$ cat src/rtl/mem_arb_pkg.sv
// Shared types and defaults for the unified-memory port arbiter.
// Owner encoding tags which requester the in-flight memory read belongs to.
package mem_arb_pkg;

    localparam int DEF_ADDR_W       = 32;
    localparam int DEF_DATA_W       = 32;
    localparam int DEF_MAX_D_STREAK = 4;
    localparam int STREAK_W         = 4;

    typedef enum logic [1:0] {
        OWN_NONE = 2'd0,
        OWN_IF   = 2'd1,
        OWN_D    = 2'd2
    } owner_e;

    // Writes complete at the grant edge, so only reads claim the response slot.
    function automatic owner_e next_owner(input logic if_gnt,
                                          input logic d_gnt,
                                          input logic d_we);
        owner_e own;
        own = OWN_NONE;
        if (if_gnt) begin
            own = OWN_IF;
        end else if (d_gnt && !d_we) begin
            own = OWN_D;
        end
        return own;
    endfunction

endpackage

$ cat src/rtl/mem_arb_pick.sv
// Combinational grant selection: data port wins conflicts until it has
// won MAX_D_STREAK times in a row against a waiting fetch.
module mem_arb_pick
    import mem_arb_pkg::*;
#(
    parameter int MAX_D_STREAK = DEF_MAX_D_STREAK
) (
    input  logic                arb_en,
    input  logic                if_req,
    input  logic                d_req,
    input  logic [STREAK_W-1:0] d_streak,
    output logic                if_gnt,
    output logic                d_gnt
);

    localparam logic [STREAK_W-1:0] STREAK_MAX = STREAK_W'(MAX_D_STREAK);

    logic starve;

    always_comb begin
        starve = (d_streak == STREAK_MAX);
        if_gnt = 1'b0;
        d_gnt  = 1'b0;
        if (arb_en) begin
            if (if_req && d_req) begin
                if_gnt = starve;
                d_gnt  = !starve;
            end else begin
                if_gnt = if_req;
                d_gnt  = d_req;
            end
        end
    end

endmodule

$ cat src/rtl/mem_port_arbiter.sv
// Shares one single-port synchronous memory between the fetch (IF) and
// load/store (D) ports, routing each one-cycle-latency read back to its issuer.
module mem_port_arbiter
    import mem_arb_pkg::*;
#(
    parameter int ADDR_W       = DEF_ADDR_W,
    parameter int DATA_W       = DEF_DATA_W,
    parameter int MAX_D_STREAK = DEF_MAX_D_STREAK
) (
    input  logic                clk,
    input  logic                rst,
    input  logic                if_req,
    input  logic [ADDR_W-1:0]   if_addr,
    output logic                if_gnt,
    output logic                if_rvalid,
    output logic [DATA_W-1:0]   if_rdata,
    input  logic                d_req,
    input  logic                d_we,
    input  logic [ADDR_W-1:0]   d_addr,
    input  logic [DATA_W-1:0]   d_wdata,
    input  logic [DATA_W/8-1:0] d_be,
    output logic                d_gnt,
    output logic                d_rvalid,
    output logic [DATA_W-1:0]   d_rdata,
    output logic                mem_en,
    output logic                mem_we,
    output logic [ADDR_W-3:0]   mem_addr,
    output logic [DATA_W-1:0]   mem_wdata,
    output logic [DATA_W/8-1:0] mem_be,
    input  logic [DATA_W-1:0]   mem_rdata
);

    localparam logic [STREAK_W-1:0] STREAK_MAX = STREAK_W'(MAX_D_STREAK);

    logic [STREAK_W-1:0] d_streak;
    owner_e              rsp_owner;

    // Byte-lane bits never reach the word-addressed memory.
    logic unused_addr_bits;
    assign unused_addr_bits = ^{if_addr[1:0], d_addr[1:0]};

    mem_arb_pick #(
        .MAX_D_STREAK(MAX_D_STREAK)
    ) u_pick (
        .arb_en  (!rst),
        .if_req  (if_req),
        .d_req   (d_req),
        .d_streak(d_streak),
        .if_gnt  (if_gnt),
        .d_gnt   (d_gnt)
    );

    always_comb begin
        mem_en    = if_gnt | d_gnt;
        mem_we    = d_gnt & d_we;
        mem_addr  = if_addr[ADDR_W-1:2];
        mem_wdata = '0;
        mem_be    = if_gnt ? '1 : '0;
        if (d_gnt) begin
            mem_addr  = d_addr[ADDR_W-1:2];
            mem_wdata = d_wdata;
            mem_be    = d_be;
        end
    end

    always_ff @(posedge clk) begin
        if (rst) begin
            d_streak  <= '0;
            rsp_owner <= OWN_NONE;
        end else begin
            if (if_gnt || !if_req) begin
                d_streak <= '0;
            end else if (d_gnt && d_streak != STREAK_MAX) begin
                d_streak <= d_streak + 1'b1;
            end
            rsp_owner <= next_owner(if_gnt, d_gnt, d_we);
        end
    end

    // Gating with rst drops a read still in flight when reset arrives.
    assign if_rvalid = !rst && (rsp_owner == OWN_IF);
    assign d_rvalid  = !rst && (rsp_owner == OWN_D);
    assign if_rdata  = mem_rdata;
    assign d_rdata   = mem_rdata;

endmodule

$ cat config.mk
export PLATFORM = asap7
export DESIGN_NAME = mem_port_arbiter
export DESIGN_NICKNAME = d
export VERILOG_FILES = /design/src/rtl/mem_arb_pkg.sv /design/src/rtl/mem_arb_pick.sv /design/src/rtl/mem_port_arbiter.sv
export SDC_FILE = /design/constraint.sdc
export NUM_CORES = 1
export LEC_CHECK = 0
export ABC_AREA = 1
export BUFFER_PORTS_ARGS = -buffer_cell BUFx2_ASAP7_75t_R
export CAP_MARGIN = 20
export CORE_MARGIN = 1
export CORE_UTILIZATION = 37
export CORNER = BC
export DETAILED_ROUTE_END_ITERATION = 10
export PLACE_DENSITY_LB_ADDON = 0.08
export SYNTH_ARGS = -nofsm -noshare
export SYNTH_HDL_FRONTEND = slang
export SYNTH_SLANG_ARGS = --single-unit
$ cat constraint.sdc
# times in ps, capacitances in fF
create_clock -name clk -period 260 [get_ports clk]
set_input_delay 39 -clock clk [delete_from_list [all_inputs] [get_ports clk]]
set_output_delay 39 -clock clk [all_outputs]
set_load 0.5 [all_outputs]
$ cat asap7_excerpts/config.mk
# From asap7/config.mk (excerpt)
# The design's config.mk overrides what is set with ?=.
export DONT_USE_CELLS          = *x1p*_ASAP7* *xp*_ASAP7*
export DONT_USE_CELLS          += SDF* ICG*
export IO_PLACER_H             ?= M4
export IO_PLACER_V             ?= M5
export PLACE_DENSITY ?= 0.60
export MIN_ROUTING_LAYER       ?= M2
export MIN_CLK_ROUTING_LAYER   ?= M4
export MAX_ROUTING_LAYER       ?= M7
$ cat asap7_excerpts/tech.lef
# From asap7/lef/asap7_tech_1x_201209.lef (excerpt)
LAYER M1
  TYPE ROUTING ;
  DIRECTION VERTICAL ;
  PITCH 0.036 ;
  WIDTH 0.018 ;
END M1
LAYER M2
  TYPE ROUTING ;
  DIRECTION HORIZONTAL ;
  WIDTH 0.018 ;
  PITCH 0.045 0.036 ;
END M2
LAYER M3
  TYPE ROUTING ;
  DIRECTION VERTICAL ;
  PITCH 0.036 ;
  WIDTH 0.018 ;
END M3
LAYER M4
  TYPE ROUTING ;
  DIRECTION HORIZONTAL ;
  PITCH 0.048 ;
  WIDTH 0.024 ;
END M4
LAYER M5
  TYPE ROUTING ;
  DIRECTION VERTICAL ;
  PITCH 0.048 ;
  WIDTH 0.024 ;
END M5
LAYER M6
  TYPE ROUTING ;
  DIRECTION HORIZONTAL ;
  PITCH 0.064 ;
  WIDTH 0.032 ;
END M6
LAYER M7
  TYPE ROUTING ;
  DIRECTION VERTICAL ;
  PITCH 0.064 ;
  WIDTH 0.032 ;
  TYPE ROUTING ;
  DIRECTION VERTICAL ;
END M7
# From asap7/lef/asap7sc7p5t_28_R_1x_220121a.lef (excerpt)
SITE asap7sc7p5t
  CLASS CORE ;
  SIZE 0.054 BY 0.270 ;
END asap7sc7p5t
$ cat asap7_excerpts/setRC.tcl
# From asap7/setRC.tcl (excerpt)
# Resistance in kohm and capacitance in fF, per um of wire. Final timing uses extracted values instead.
set_layer_rc -layer M2 -resistance 4.62311E-02 -capacitance 1.84542E-01
set_layer_rc -layer M3 -resistance 3.63251E-02 -capacitance 1.53955E-01
set_layer_rc -layer M4 -resistance 2.03083E-02 -capacitance 1.89434E-01
set_layer_rc -layer M5 -resistance 1.93005E-02 -capacitance 1.71593E-01
set_layer_rc -layer M6 -resistance 1.18619E-02 -capacitance 1.76146E-01
set_layer_rc -layer M7 -resistance 1.25311E-02 -capacitance 1.47030E-01
set_wire_rc -signal -resistance 3.23151E-02 -capacitance 1.73323E-01
set_wire_rc -clock -resistance 5.13971E-02 -capacitance 1.44549E-01
$ cat asap7_excerpts/cells.lib
/* Excerpt of the cell library that the flow read, with its values unchanged. It holds, for a
   selection of cell families, the type with the most total area after synthesis of run 1. It also
   covers part of the worst setup path after synthesis of run 1. Some of that path's arcs have their
   delay table, with only the index points near the path's slews and loads. Units and nominal
   conditions, the same in each file, are given once. Other cells, attributes and tables are
   omitted. */
/* asap7/lib/NLDM/asap7sc7p5t_INVBUF_RVT_FF_nldm_220122.lib.gz */
library (asap7sc7p5t_INVBUF_RVT_FF_nldm_211120) {
  delay_model : table_lookup;
  capacitive_load_unit (1,ff);
  leakage_power_unit : "1pW";
  time_unit : "1ps";
  voltage_unit : "1V";
  nom_temperature : 0;
  nom_voltage : 0.77;
  operating_conditions (PVT_0P77V_0C) {
    process : 1;
    temperature : 0;
    voltage : 0.77;
  }
  lu_table_template (delay_template_7x7_x1) {
    variable_1 : input_net_transition;
    variable_2 : total_output_net_capacitance;
  }
  cell (BUFx2_ASAP7_75t_R) {
    area : 0.0729;
    leakage_power () {
      value : 86.9786;
    }
    pin (Y) {
      direction : output;
      function : "A";
      timing () {
        related_pin : "A";
        timing_sense : positive_unate;
        timing_type : combinational;
        cell_fall (delay_template_7x7_x1) {
          index_1 ("10, 20");
          index_2 ("1.44, 2.88, 5.76");
          values ( \
            "15.033, 17.2451, 21.0313", \
            "18.1586, 20.3794, 24.1683" \
          );
        }
      }
    }
    pin (A) {
      direction : input;
      capacitance : 0.577042;
    }
  }
  cell (INVx1_ASAP7_75t_R) {
    area : 0.04374;
    pin (Y) {
      direction : output;
      function : "!A";
      timing () {
        related_pin : "A";
        timing_sense : negative_unate;
        timing_type : combinational;
        cell_rise (delay_template_7x7_x1) {
          index_1 ("20, 40, 80");
          index_2 ("0.72, 1.44, 2.88");
          values ( \
            "8.68634, 11.5546, 16.0743", \
            "11.5826, 15.3862, 21.4407", \
            "15.5679, 20.7902, 28.861" \
          );
        }
      }
    }
    pin (A) {
      direction : input;
      capacitance : 0.683716;
    }
  }
}
/* asap7/lib/NLDM/asap7sc7p5t_OA_RVT_FF_nldm_211120.lib.gz */
library (asap7sc7p5t_OA_RVT_FF_nldm_211120) {
  lu_table_template (delay_template_7x7_x1) {
    variable_1 : input_net_transition;
    variable_2 : total_output_net_capacitance;
  }
  cell (OAI21x1_ASAP7_75t_R) {
    area : 0.11664;
    leakage_power () {
      value : 91.5746;
    }
    pin (Y) {
      direction : output;
      function : "(!A1 * !A2) + (!B)";
      timing () {
        related_pin : "A2";
        timing_sense : negative_unate;
        timing_type : combinational;
        cell_rise (delay_template_7x7_x1) {
          index_1 ("10, 20, 40");
          index_2 ("1.44, 2.88, 5.76, 11.52");
          values ( \
            "10.7015, 14.4116, 21.754, 36.3768", \
            "12.7978, 16.8088, 24.1873, 38.8103", \
            "15.9262, 20.5735, 28.794, 43.4584" \
          );
        }
      }
    }
    pin (A1) {
      direction : input;
      capacitance : 1.23921;
    }
    pin (A2) {
      direction : input;
      capacitance : 1.07892;
    }
    pin (B) {
      direction : input;
      capacitance : 1.37889;
    }
  }
}
/* asap7/lib/NLDM/asap7sc7p5t_SIMPLE_RVT_FF_nldm_211120.lib.gz */
library (asap7sc7p5t_SIMPLE_RVT_FF_nldm_250407) {
  lu_table_template (delay_template_7x7) {
    variable_1 : input_net_transition;
    variable_2 : total_output_net_capacitance;
  }
  cell (AND2x2_ASAP7_75t_R) {
    area : 0.08748;
    pin (Y) {
      direction : output;
      function : "(A * B)";
      timing () {
        related_pin : "A";
        timing_sense : positive_unate;
        timing_type : combinational;
        cell_fall (delay_template_7x7) {
          index_1 ("5, 10, 20");
          index_2 ("1.44, 2.88, 5.76");
          values ( \
            "14.7889, 17.0451, 20.8803", \
            "16.4898, 18.7461, 22.5859", \
            "19.8157, 22.0731, 25.917" \
          );
        }
      }
    }
    pin (A) {
      direction : input;
      capacitance : 0.565527;
    }
    pin (B) {
      direction : input;
      capacitance : 0.577011;
    }
  }
  cell (NAND2x2_ASAP7_75t_R) {
    area : 0.1458;
    pin (Y) {
      direction : output;
      function : "(!A) + (!B)";
      timing () {
        related_pin : "B";
        timing_sense : negative_unate;
        timing_type : combinational;
        cell_fall (delay_template_7x7) {
          index_1 ("20, 40, 80");
          index_2 ("1.44, 2.88, 5.76, 11.52");
          values ( \
            "7.66387, 10.1078, 13.9841, 20.1783", \
            "9.16517, 12.4305, 17.5801, 25.558", \
            "10.6479, 14.888, 21.7986, 32.4248" \
          );
        }
      }
    }
    pin (A) {
      direction : input;
      capacitance : 2.09909;
    }
    pin (B) {
      direction : input;
      capacitance : 2.22176;
    }
  }
  cell (NAND3x1_ASAP7_75t_R) {
    area : 0.16038;
    cell_leakage_power : 109.163;
    leakage_power () {
      value : 109.163;
    }
    pin (Y) {
      direction : output;
      function : "(!A) + (!B) + (!C)";
    }
    pin (A) {
      direction : input;
      capacitance : 1.42068;
    }
    pin (B) {
      direction : input;
      capacitance : 1.38196;
    }
    pin (C) {
      direction : input;
      capacitance : 1.33341;
    }
  }
}
/* asap7/lib/NLDM/asap7sc7p5t_SEQ_RVT_FF_nldm_220123.lib */
library (asap7sc7p5t_SEQ_RVT_FF_nldm_220123) {
  lu_table_template (delay_template_7x7) {
    variable_1 : input_net_transition;
    variable_2 : total_output_net_capacitance;
  }
  cell (DFFHQNx1_ASAP7_75t_R) {
    area : 0.2916;
    pin (QN) {
      direction : output;
      function : "IQN";
      timing () {
        related_pin : "CLK";
        timing_sense : non_unate;
        timing_type : rising_edge;
        cell_fall (delay_template_7x7) {
          index_1 ("5, 10");
          index_2 ("1.44, 2.88, 5.76");
          values ( \
            "35.789, 41.5655, 50.4255", \
            "37.3171, 43.095, 51.954" \
          );
        }
      }
    }
    pin (CLK) {
      direction : input;
      capacitance : 0.52201;
    }
    pin (D) {
      direction : input;
      capacitance : 0.62135;
    }
    ff (IQN,IQNN) {
      clocked_on : "CLK";
      next_state : "!D";
    }
  }
}
; Cells and area after synthesis of run 1, for the excerpt's cell types
[synth_cell_usage]
columns = lib_cell, n, area_um2
row1 = BUFx2, 69, 5.030
row2 = NAND3x1, 30, 4.811
row3 = OAI21x1, 36, 4.199
row4 = AND2x2, 34, 2.974
row5 = DFFHQNx1, 6, 1.750
row6 = INVx1, 11, 0.481
row7 = NAND2x2, 2, 0.292
row8 = types not in the excerpt (10), 66, 6.153
row9 = all cells, 254, 25.690

; Worst setup path after synthesis of run 1, arc by arc
; OpenSTA, ideal clock, no wires.
[synth_path_start]
path_kind = reg2out
launch_clk_at_ps = 0.0
[synth_arcs]
columns = lib_cell, pins, edges, in_slew_ps, load_cap_fF, cell_delay_ps, out_arrival_ps
row1 = DFFHQNx1, CLK->QN, rise->fall, 0.0, 2.85, 39.9, 39.9
row2 = INVx1, A->Y, fall->rise, 24.6, 2.16, 14.9, 54.8
row3 = NAND2x1, B->Y, rise->fall, 18.7, 2.18, 11.7, 66.4
row4 = OAI21x1, A2->Y, fall->rise, 15.4, 4.30, 19.3, 85.8
row5 = NAND2x2, B->Y, rise->fall, 31.7, 4.06, 13.4, 99.1
row6 = BUFx2, A->Y, fall->fall, 17.6, 5.54, 23.1, 122.2
row7 = AND2x2, A->Y, fall->fall, 16.9, 0.50, 17.3, 139.5
[synth_path_end]
t_arrival_ps = 139.5
t_required_ps = 221.0
slack_ps = 81.5

==> results of run 1 <==
[final cells by class]
class	instances	area (sq um)	share of cell area [%]
timing repair buffer	180	13.24	38.02
clock buffer	3	0.2187	0.6281
multi-input combinational	155	17.20	49.41
inverter	14	0.6561	1.884
sequential	6	1.750	5.025
tap	60	1.750	5.025
[state kept, by name, indices dropped and copies added (netlist names)]
name,flops
d_streak,4
rsp_owner,2
[power by group through the flow]
stage / sequential [uW] / combinational [uW] / clock (uW)
CTS: 36.7 / 155 / 27.9
global placement: 37.5 / 155 / 0
detailed placement: 37.5 / 155 / 0
finish: 36.6 / 153 / 27.9
floorplan: 37.5 / 97.2 / 0
global route: 36.6 / 162 / 29.5
[per-layer routing]
layer	track usage, %	share of wire, %
M6	1.691	1.8
M2	15.52	33
M7	0	0
M4	5.689	16
M5	5.530	14
M3	13.31	35
[worst reg2reg max path: cells and delay by family, from the launching register on]
family | cells | stage delay [ps]
compound gates | 1 | 10
buf+inv | 1 | 34
flops | 1 | 45
simple gates | 3 | 52
[through the flow]
step | instance area [sq um] | std cells | hold slack (ps)
2_1_floorplan | 25.69 | 254 | 35.40
3_3_place_gp | 34.60 | 415 | 43.84
3_5_place_dp | 34.60 | 415 | 43.98
4_1_cts | 34.82 | 418 | 21.71
5_1_grt | 34.82 | 418 | 21.22
6_report | 34.82 | 418 | 21.41
[cells by family (layout without fill, tap and decap cells)]
group | count (synthesis) | in the layout
DFF | 6 | 6
and+or+nand+nor | 115 | 115
AOI/OAI and AO/OA | 38 | 38
xor gates and xnor gates | 2 | 2
buffers and inverters | 93 | 197
[placed cells by master (no fill, tap or decap), drive strengths merged]
| cell | netlist | layout |
|---|---|---|
| AND2 | 34 | 34 |
| AND3 | 4 | 4 |
| AO21 | 1 | 1 |
| AOI21 | 1 | 1 |
| BUF | 79 | 183 |
| DFFHQN | 6 | 6 |
| INV | 14 | 14 |
| NAND2 | 37 | 37 |
| NAND3 | 30 | 30 |
| NOR2 | 10 | 10 |
| OAI21 | 36 | 36 |
| XOR2 | 2 | 2 |
[final timing paths]
kind,startpoint,endpoint,slack (ps),depth (start not counted)
hold / removal,d_we,rsp_owner[1],21,2
hold reg to reg,d_streak[0],d_streak[0],44,1
setup reg to reg,d_streak[0],d_streak[2],110,5
setup / recovery,d_streak[2],mem_addr[24],20,7
==> flow_summary.ini, run 1 <==
[global_routing]
grt_use_total_pct = 8.222
grt_max_degree = 35
grt_pass1_vias = 2385
grt_pass1_wl_um = 1160
grt.overflow.total = 0

[yosys]
synth.yosys.seq_area_share_pct = 6.810
yosys.area_share.xor_xnor_pct = 1.249
yosys.cell_count.top_type = BUFx2
ys.warnings.count = 1
synth_top_area_share_pct = 19.58
synth_comb_area_leader = simple AND/OR/NAND/NOR gates
syn-num-nets = 391
synthCells = 254
ys_async_sr_fraction_pct = 0
syn_area_per_cell_sq_um = 0.1011
synth-main-ff-cell = DFFHQNx1
synth_compound_area_share_pct = 17.14
synth_area_sq_um = 25.69
ys_ff_latch = 6
synth_common_cells = BUFx2 (69), OAI21x1 (36), NAND2x1 (35), AND2x2 (34), NAND3x1 (30)
synthTopCellsByArea = BUFx2 (20%), NAND3x1 (19%), OAI21x1 (16%)
synthSimpleGateAreaFrac_pct = 48.58
synth_cell_types = 17
yosys.area.top_type = BUFx2
synth_adder_area_share_pct = 0

[power_and_ir_drop]
p_seq_share_pct = 16.8
p_int_uw = 135.7
netSwitchingFraction_pct = 37.70
p_switching_uw = 82.11
clockPowerShare_pct = 12.8
p_comb_share_pct = 70.4
leakagePower_uw = 0.02254
finalPower_uw = 217.8
vdd_ir_drop_max_v = 0.001310
cellPowerDensity_nw_per_um2 = 6256

[clocking]
htreeDepth = 1
cts_tree = built
cts_hold_buffers = 0
clock-sinks = 6
clock_latency_ps = 26
cts_setup_buffers = 0
path_clk_slew_ps = 9
cts_resized = 0
cts_root_buf = BUFx2
cts_buffers = 3
clock_path_buffers = 2

[route]
wire_per_inst_um = 1.763
drc_errors = 0
drt-initial-drc-count = 22
first_pass_iters = 4
wl_um = 737
drt-m2-wl_um = 243
drtAntennaViolNets = 0
vias_per_cell = 5.737
route.vias.total = 2398
wl_m4_um = 115
wl_m3_um = 261

[sta]
max_freq_mhz = 4171
post-route-min-period_ps = 239.7
setup_viol = 0
period_share_pct = 92.20
drv_slew = 0
tns_ps = 0
hold_violations = 0
fin_ws_ps = 20.27
fin_skew_ps = 0.9736
rsz0062_at_grt = no
worst_pin_slew_ps = 83.61
slew_headroom_pct = 73.87

[worst_setup_path]
crit_arrival_ps = 201
path_buf_inv = 3
crit_path_frequent_cell = NAND2x1
path_max_fanout = 19
cp_slowest_stage_delay_ps = 44
cp-start-kind = register
slowest_stage = DFFHQNx1
end_kind = primary output
worstSetupPathType = reg2out
critPathTopFamily = buffers and inverters
path_cells = INVx1, NAND2x1, OAI21x1, BUFx3, NAND3x1, NAND2x1, BUFx2
required_ps = 221

[place]
pre_cts_ws_ps = 29.82
io_buffers = 172
hpwl_um = 645.6
gp_congestion = 0.5728

[run_status]
status = finished clean

[floorplanning]
initial_core_util_pct = 38.39
io_pins = 273
die_w_um = 10.33
die_h_um = 10.33
dieArea_sq_um = 106.8
coreArea_sq_um = 66.92
rows = 30

[worst_hold_path]
holdCritPathClass = in2reg

[layout]
final_util_pct = 52.03
n_antenna_cell = 0
area_delta_synth_final_pct = 35.53
drive_above_1_share_pct = 63.13
fillers = 439
nets = 497

[run]
drv_cap = 0
Power figures use the tool's default switching activity.
==> inputs of run 2 (changes only) <==
--- a/config.mk
+++ b/config.mk
@@ -13,6 +13,7 @@
 export CORNER = BC
 export DETAILED_ROUTE_END_ITERATION = 10
 export PLACE_DENSITY_LB_ADDON = 0.08
+export REMOVE_ABC_BUFFERS = 1
 export SYNTH_ARGS = -nofsm -noshare
 export SYNTH_HDL_FRONTEND = slang
 export SYNTH_SLANG_ARGS = --single-unit
==> run 2 against run 1 <==
  * Die area unchanged
  * Hold slack worse by 0.98 ps
  * Sequential power about the same
  * Critical path depth unchanged
  * Non-clock buffer count down 1
  * Critical endpoint is now mem_addr[15]
==> flow_summary.ini, run 2 (synthesis gave the netlist of run 1 again) <==
[worst_setup_path]
path_max_fanout = 17
cp-start-kind = register
crit_arrival_ps = 202
worstSetupPathType = reg2out
r2r-start = d_streak[0]
required_ps = 221
reg2reg_slack_ps = 96
end_kind = primary output
ff2ff_path_depth = 5
rr_endpoint = d_streak[2]

[clocking]
clock_path_buffers = 2
cts_hold_buffers = 0
cts_resized = 0
clock_latency_ps = 26
clock-sinks = 6
path_clk_slew_ps = 10
cts_buffers = 3
cts_setup_buffers = 0
cts_root_buf = BUFx2
htreeDepth = 1
cts_tree = built

[global_routing]
grt_use_total_pct = 11.93
grt_max_degree = 35
grt.overflow.total = 0
grt_pass1_vias = 2577
grt_pass1_wl_um = 1521

[layout]
area_delta_synth_final_pct = 35.87
final_common_cell = BUFx2
nets = 496
largest_reg_flops = 4
final_cell_area_sq_um = 34.90
top_register = d_streak
n_antenna_cell = 0
drive_above_1_share_pct = 63.03
largest_registers = d_streak: 4 flops, rsp_owner: 2 flops
fin_cells = 417
most-common-layout-cells = BUFx2 (175), OAI21x1 (36), NAND2x1 (35)
fillers = 418

[place]
dpl-instance-area_sq_um = 34.69
place_inst = 414
gp_congestion = 0.5885
io_buffers = 172
hpwl_um = 961.6

[floorplanning]
die_w_um = 10.33
initial_core_util_pct = 38.39
die_h_um = 10.33
rows = 30
io_pins = 273
coreArea_sq_um = 66.92
dieArea_sq_um = 106.8

[sta]
drv_slew = 0
setup_viol = 0
worst_pin_slew_ps = 82.85
max_freq_mhz = 4155
rsz0062_at_grt = no
fin_skew_ps = 0.9677
post-route-min-period_ps = 240.7
period_share_pct = 92.56
hold_violations = 0
slew_headroom_pct = 74.11
tns_ps = 0

[route]
drtAntennaViolNets = 0
wl_um = 1073
drc_errors = 0
vias_per_cell = 6.029
route.vias.total = 2514
drt-initial-drc-count = 30
wire_per_inst_um = 2.573
first_pass_iters = 2

[worst_hold_path]
whs_endpoint = rsp_owner[1]
hp-start = d_we
holdCritPathClass = in2reg
hold_depth = 2

[power_and_ir_drop]
vdd_ir_drop_max_v = 0.001399
clockPowerShare_pct = 12.8
p_int_uw = 136.1
leakagePower_uw = 0.02271
cellPowerDensity_nw_per_um2 = 6298
p_comb_share_pct = 70.5
p_switching_uw = 83.74
finalPower_uw = 219.8
p_seq_share_pct = 16.7
netSwitchingFraction_pct = 38.10

[run_status]
status = finished clean

[run]
drv_cap = 0
-- run 2: changes by cell type in the layout (fill, tap and decap cells not counted) --
cell / previous run / this run
BUFx3: 8 / 4
BUFx6f: 0 / 3
-- run 2: area by class of cell --
cell class | count | area, sq um | share of cell area, %
Inverter | 14 | 0.6561 | 1.880
Multi-Input combinational cell | 155 | 17.20 | 49.29
Timing Repair Buffer | 179 | 13.33 | 38.18
Clock buffer | 3 | 0.2187 | 0.6266
Tap cell | 60 | 1.750 | 5.013
Sequential cell | 6 | 1.750 | 5.013
-- run 2: power groups by stage --
stage | sequential (uW) | clock [uW] | combinational, uW
3_5_place_dp | 37.5 | 0 | 156
5_1_grt | 36.6 | 29.7 | 163
3_3_place_gp | 37.5 | 0 | 156
4_1_cts | 36.6 | 28.3 | 156
2_1_floorplan | 37.5 | 0 | 74.8
6_report | 36.6 | 28.2 | 155
-- run 2: worst max-delay path by stage --
| stage | depth (start not counted) | from | end | slack [ps] |
|---|---|---|---|---|
| floorplan | 5 | d_streak[2] | mem_wdata[0] | -62 |
| global placement | 8 | d_req | mem_we | 18 |
| detailed placement | 8 | d_req | mem_we | 19 |
| CTS | 8 | d_req | mem_we | 19 |
| global route | 7 | d_streak[2] | mem_addr[25] | 10 |
| finish | 7 | d_streak[2] | mem_addr[15] | 19 |
-- run 2: worst max-delay path, stage by stage, from the launching register on --
cell	delay, ps
DFFHQNx1	45
INVx1	14
NAND2x1	16
OAI21x1	16
BUFx3	36
NAND3x1	19
NAND2x1	9
BUFx2	14
-- run 2: routing by layer --
metal,global-route usage [%],vias to the layer above,routed length [um]
M1,-,947,-
M2,15.25,1072,238
M3,12.08,258,243
M4,18.15,198,312
M5,14.33,29,229
M6,4.287,10,42
M7,0.7081,-,7
-- run 2: stage by stage --
stage          worst slack (ps)  hold slack (ps)  utilization (%)
5_1_grt                   9.913            21.03            52.16
3_3_place_gp              18.30            43.93            51.83
3_5_place_dp              18.96            44.49            51.83
2_1_floorplan            -61.69            35.40                -
4_1_cts                   19.04            20.34            52.16
6_report                  19.34            20.43            52.16
==> inputs of run 3 (changes only) <==
--- a/config.mk
+++ b/config.mk
@@ -11,7 +11,9 @@
 export CORE_MARGIN = 1
 export CORE_UTILIZATION = 37
 export CORNER = BC
+export CTS_BUF_LIST = BUFx4_ASAP7_75t_R BUFx8_ASAP7_75t_R
 export DETAILED_ROUTE_END_ITERATION = 10
+export MAX_ROUTING_LAYER = M5
 export PLACE_DENSITY_LB_ADDON = 0.08
 export REMOVE_ABC_BUFFERS = 1
 export SYNTH_ARGS = -nofsm -noshare
==> run 3 against run 2 <==
  * Global-route usage rose by 3.6 points
  * Flip-flop and latch count stayed put
  * Hold slack worse by 6.9 ps
  * Clock-buffer cell count did not move
  * Non-clock buffer count is the same
  * Combinational power barely moved
  * Sequential power barely moved
  * Worst setup slack lost 5.6 ps
  * Highest routed layer is now M5
==> flow_summary.ini, run 3 (synthesis gave the netlist of run 1 again) <==
[layout]
most-common-layout-cells = BUFx2 (172), OAI21x1 (36), NAND2x1 (35)
drive_above_1_share_pct = 63.03
n_antenna_cell = 0
area_delta_synth_final_pct = 35.98
nets = 496
largest_registers = d_streak: 4 flops, rsp_owner: 2 flops
fillers = 417
largest_reg_flops = 4
final_common_cell = BUFx2
top_register = d_streak
final_util_pct = 52.20

[worst_setup_path]
end_kind = primary output
r2r-start = d_streak[0]
ff2ff_path_depth = 5
reg2reg_slack_ps = 112
startpoint = d_streak[2]
path_buf_inv = 3
cp-start-kind = register
crit_path_frequent_cell = NAND2x1
path_cells = INVx1, NAND2x1, OAI21x1, BUFx3, NAND3x1, NAND2x1, BUFx2
crit_arrival_ps = 207
critPathTopFamily = buffers and inverters
slowest_stage = DFFHQNx1
rr_endpoint = rsp_owner[1]
required_ps = 221
path_depth = 7
path_max_fanout = 15
cp_slowest_stage_delay_ps = 44
worstSetupEndpoint = mem_addr[2]
worstSetupPathType = reg2out

[sta]
rsz0062_at_grt = no
hold_violations = 0
post-route-min-period_ps = 246.3
fin_ws_ps = 13.74
period_share_pct = 94.72
setup_viol = 0
drv_slew = 0
max_freq_mhz = 4061
slew_headroom_pct = 75.44
worst_pin_slew_ps = 78.58
fin_skew_ps = 0.5950

[clocking]
cts_root_buf = BUFx4
cts_resized = 0
cts_setup_buffers = 0
cts_tree = built
clock_latency_ps = 33
cts_hold_buffers = 0
clock-sinks = 6
clock_path_buffers = 2
htreeDepth = 1
path_clk_slew_ps = 8
cts_buffers = 3

[power_and_ir_drop]
p_comb_share_pct = 66.8
p_switching_uw = 83.02
p_seq_share_pct = 15.9
leakagePower_uw = 0.02272
clockPowerShare_pct = 17.3
netSwitchingFraction_pct = 35.95
cellPowerDensity_nw_per_um2 = 6611
vdd_ir_drop_max_v = 0.001950
p_int_uw = 147.9

[route]
vias_per_cell = 5.842
drt-initial-drc-count = 45
wire_per_inst_um = 2.564
first_pass_iters = 2
drc_errors = 0
drt-m2-wl_um = 299
route.vias.total = 2436
wl_m3_um = 252
drtAntennaViolNets = 0
wl_m4_um = 291
wl_um = 1069

[floorplanning]
die_w_um = 10.33
dieArea_sq_um = 106.8
die_h_um = 10.33
io_pins = 273
rows = 30
coreArea_sq_um = 66.92
initial_core_util_pct = 38.39

[worst_hold_path]
holdCritPathClass = in2reg

[global_routing]
grt.overflow.total = 0
grt_max_degree = 35
grt_use_total_pct = 15.51
grt_pass1_vias = 2572
grt_pass1_wl_um = 1538

[place]
io_buffers = 172
hpwl_um = 956
gp_congestion = 0.6242
pre_cts_ws_ps = 51.82

[run]
drv_cap = 0

[run_status]
status = finished clean
## run 3: cell count changes in the layout (fill, tap and decap cells not counted)
cell and change:
BUFx4 +3, BUFx3 +1, BUFx2 -3, BUFx6f -1
## run 3: power groups by stage
stage / sequential [uW] / clock (uW) / combinational, uW
6_report: 36.7 / 39.9 / 154
5_1_grt: 36.8 / 41.6 / 163
4_1_cts: 36.7 / 40.2 / 156
3_5_place_dp: 37.5 / 0 / 155
3_3_place_gp: 37.5 / 0 / 155
2_1_floorplan: 37.5 / 0 / 74.8
## run 3: cell type report
| class | count | area (sq um) | area share (%) |
|---|---|---|---|
| clock buffers | 3 | 0.3062 | 0.8765 |
| multi-input cells | 155 | 17.20 | 49.25 |
| well taps | 60 | 1.750 | 5.008 |
| flip-flops and latches | 6 | 1.750 | 5.008 |
| inverters | 14 | 0.6561 | 1.878 |
| repair buffers | 179 | 13.27 | 37.98 |
## run 3: routing by layer
layer / global-route usage [%] / up-vias / share of wire (%)
M1: - / 947 / -
M2: 18.96 / 1030 / 28
M3: 12.65 / 247 / 24
M4: 16.50 / 212 / 27
M5: 14.33 / 0 / 21
M6: - / 0 / 0
M7: - / - / 0
## run 3: per-stage QoR
step	total power, uW	hold WS [ps]	setup TNS (ps)	cells	area [sq um]
global placement	192.9	43.35	0	414	34.63
CTS	232.9	13.53	0	417	34.93
detailed placement	193.0	44.07	0	414	34.63
floorplan	112.3	35.40	-2788	175	19.61
finish	231.0	13.57	0	417	34.93
global route	241.0	13.81	0	417	34.93
## run 3: how the worst min path moves through the flow
stage	from	end	slack, ps	cells past startpoint
floorplan	d_we	rsp_owner[1]	35	1
global placement	d_streak[0]	d_streak[0]	43	1
detailed placement	d_streak[0]	d_streak[0]	44	1
CTS	d_we	rsp_owner[1]	14	2
global route	d_we	rsp_owner[1]	14	2
finish	d_we	rsp_owner[1]	14	2
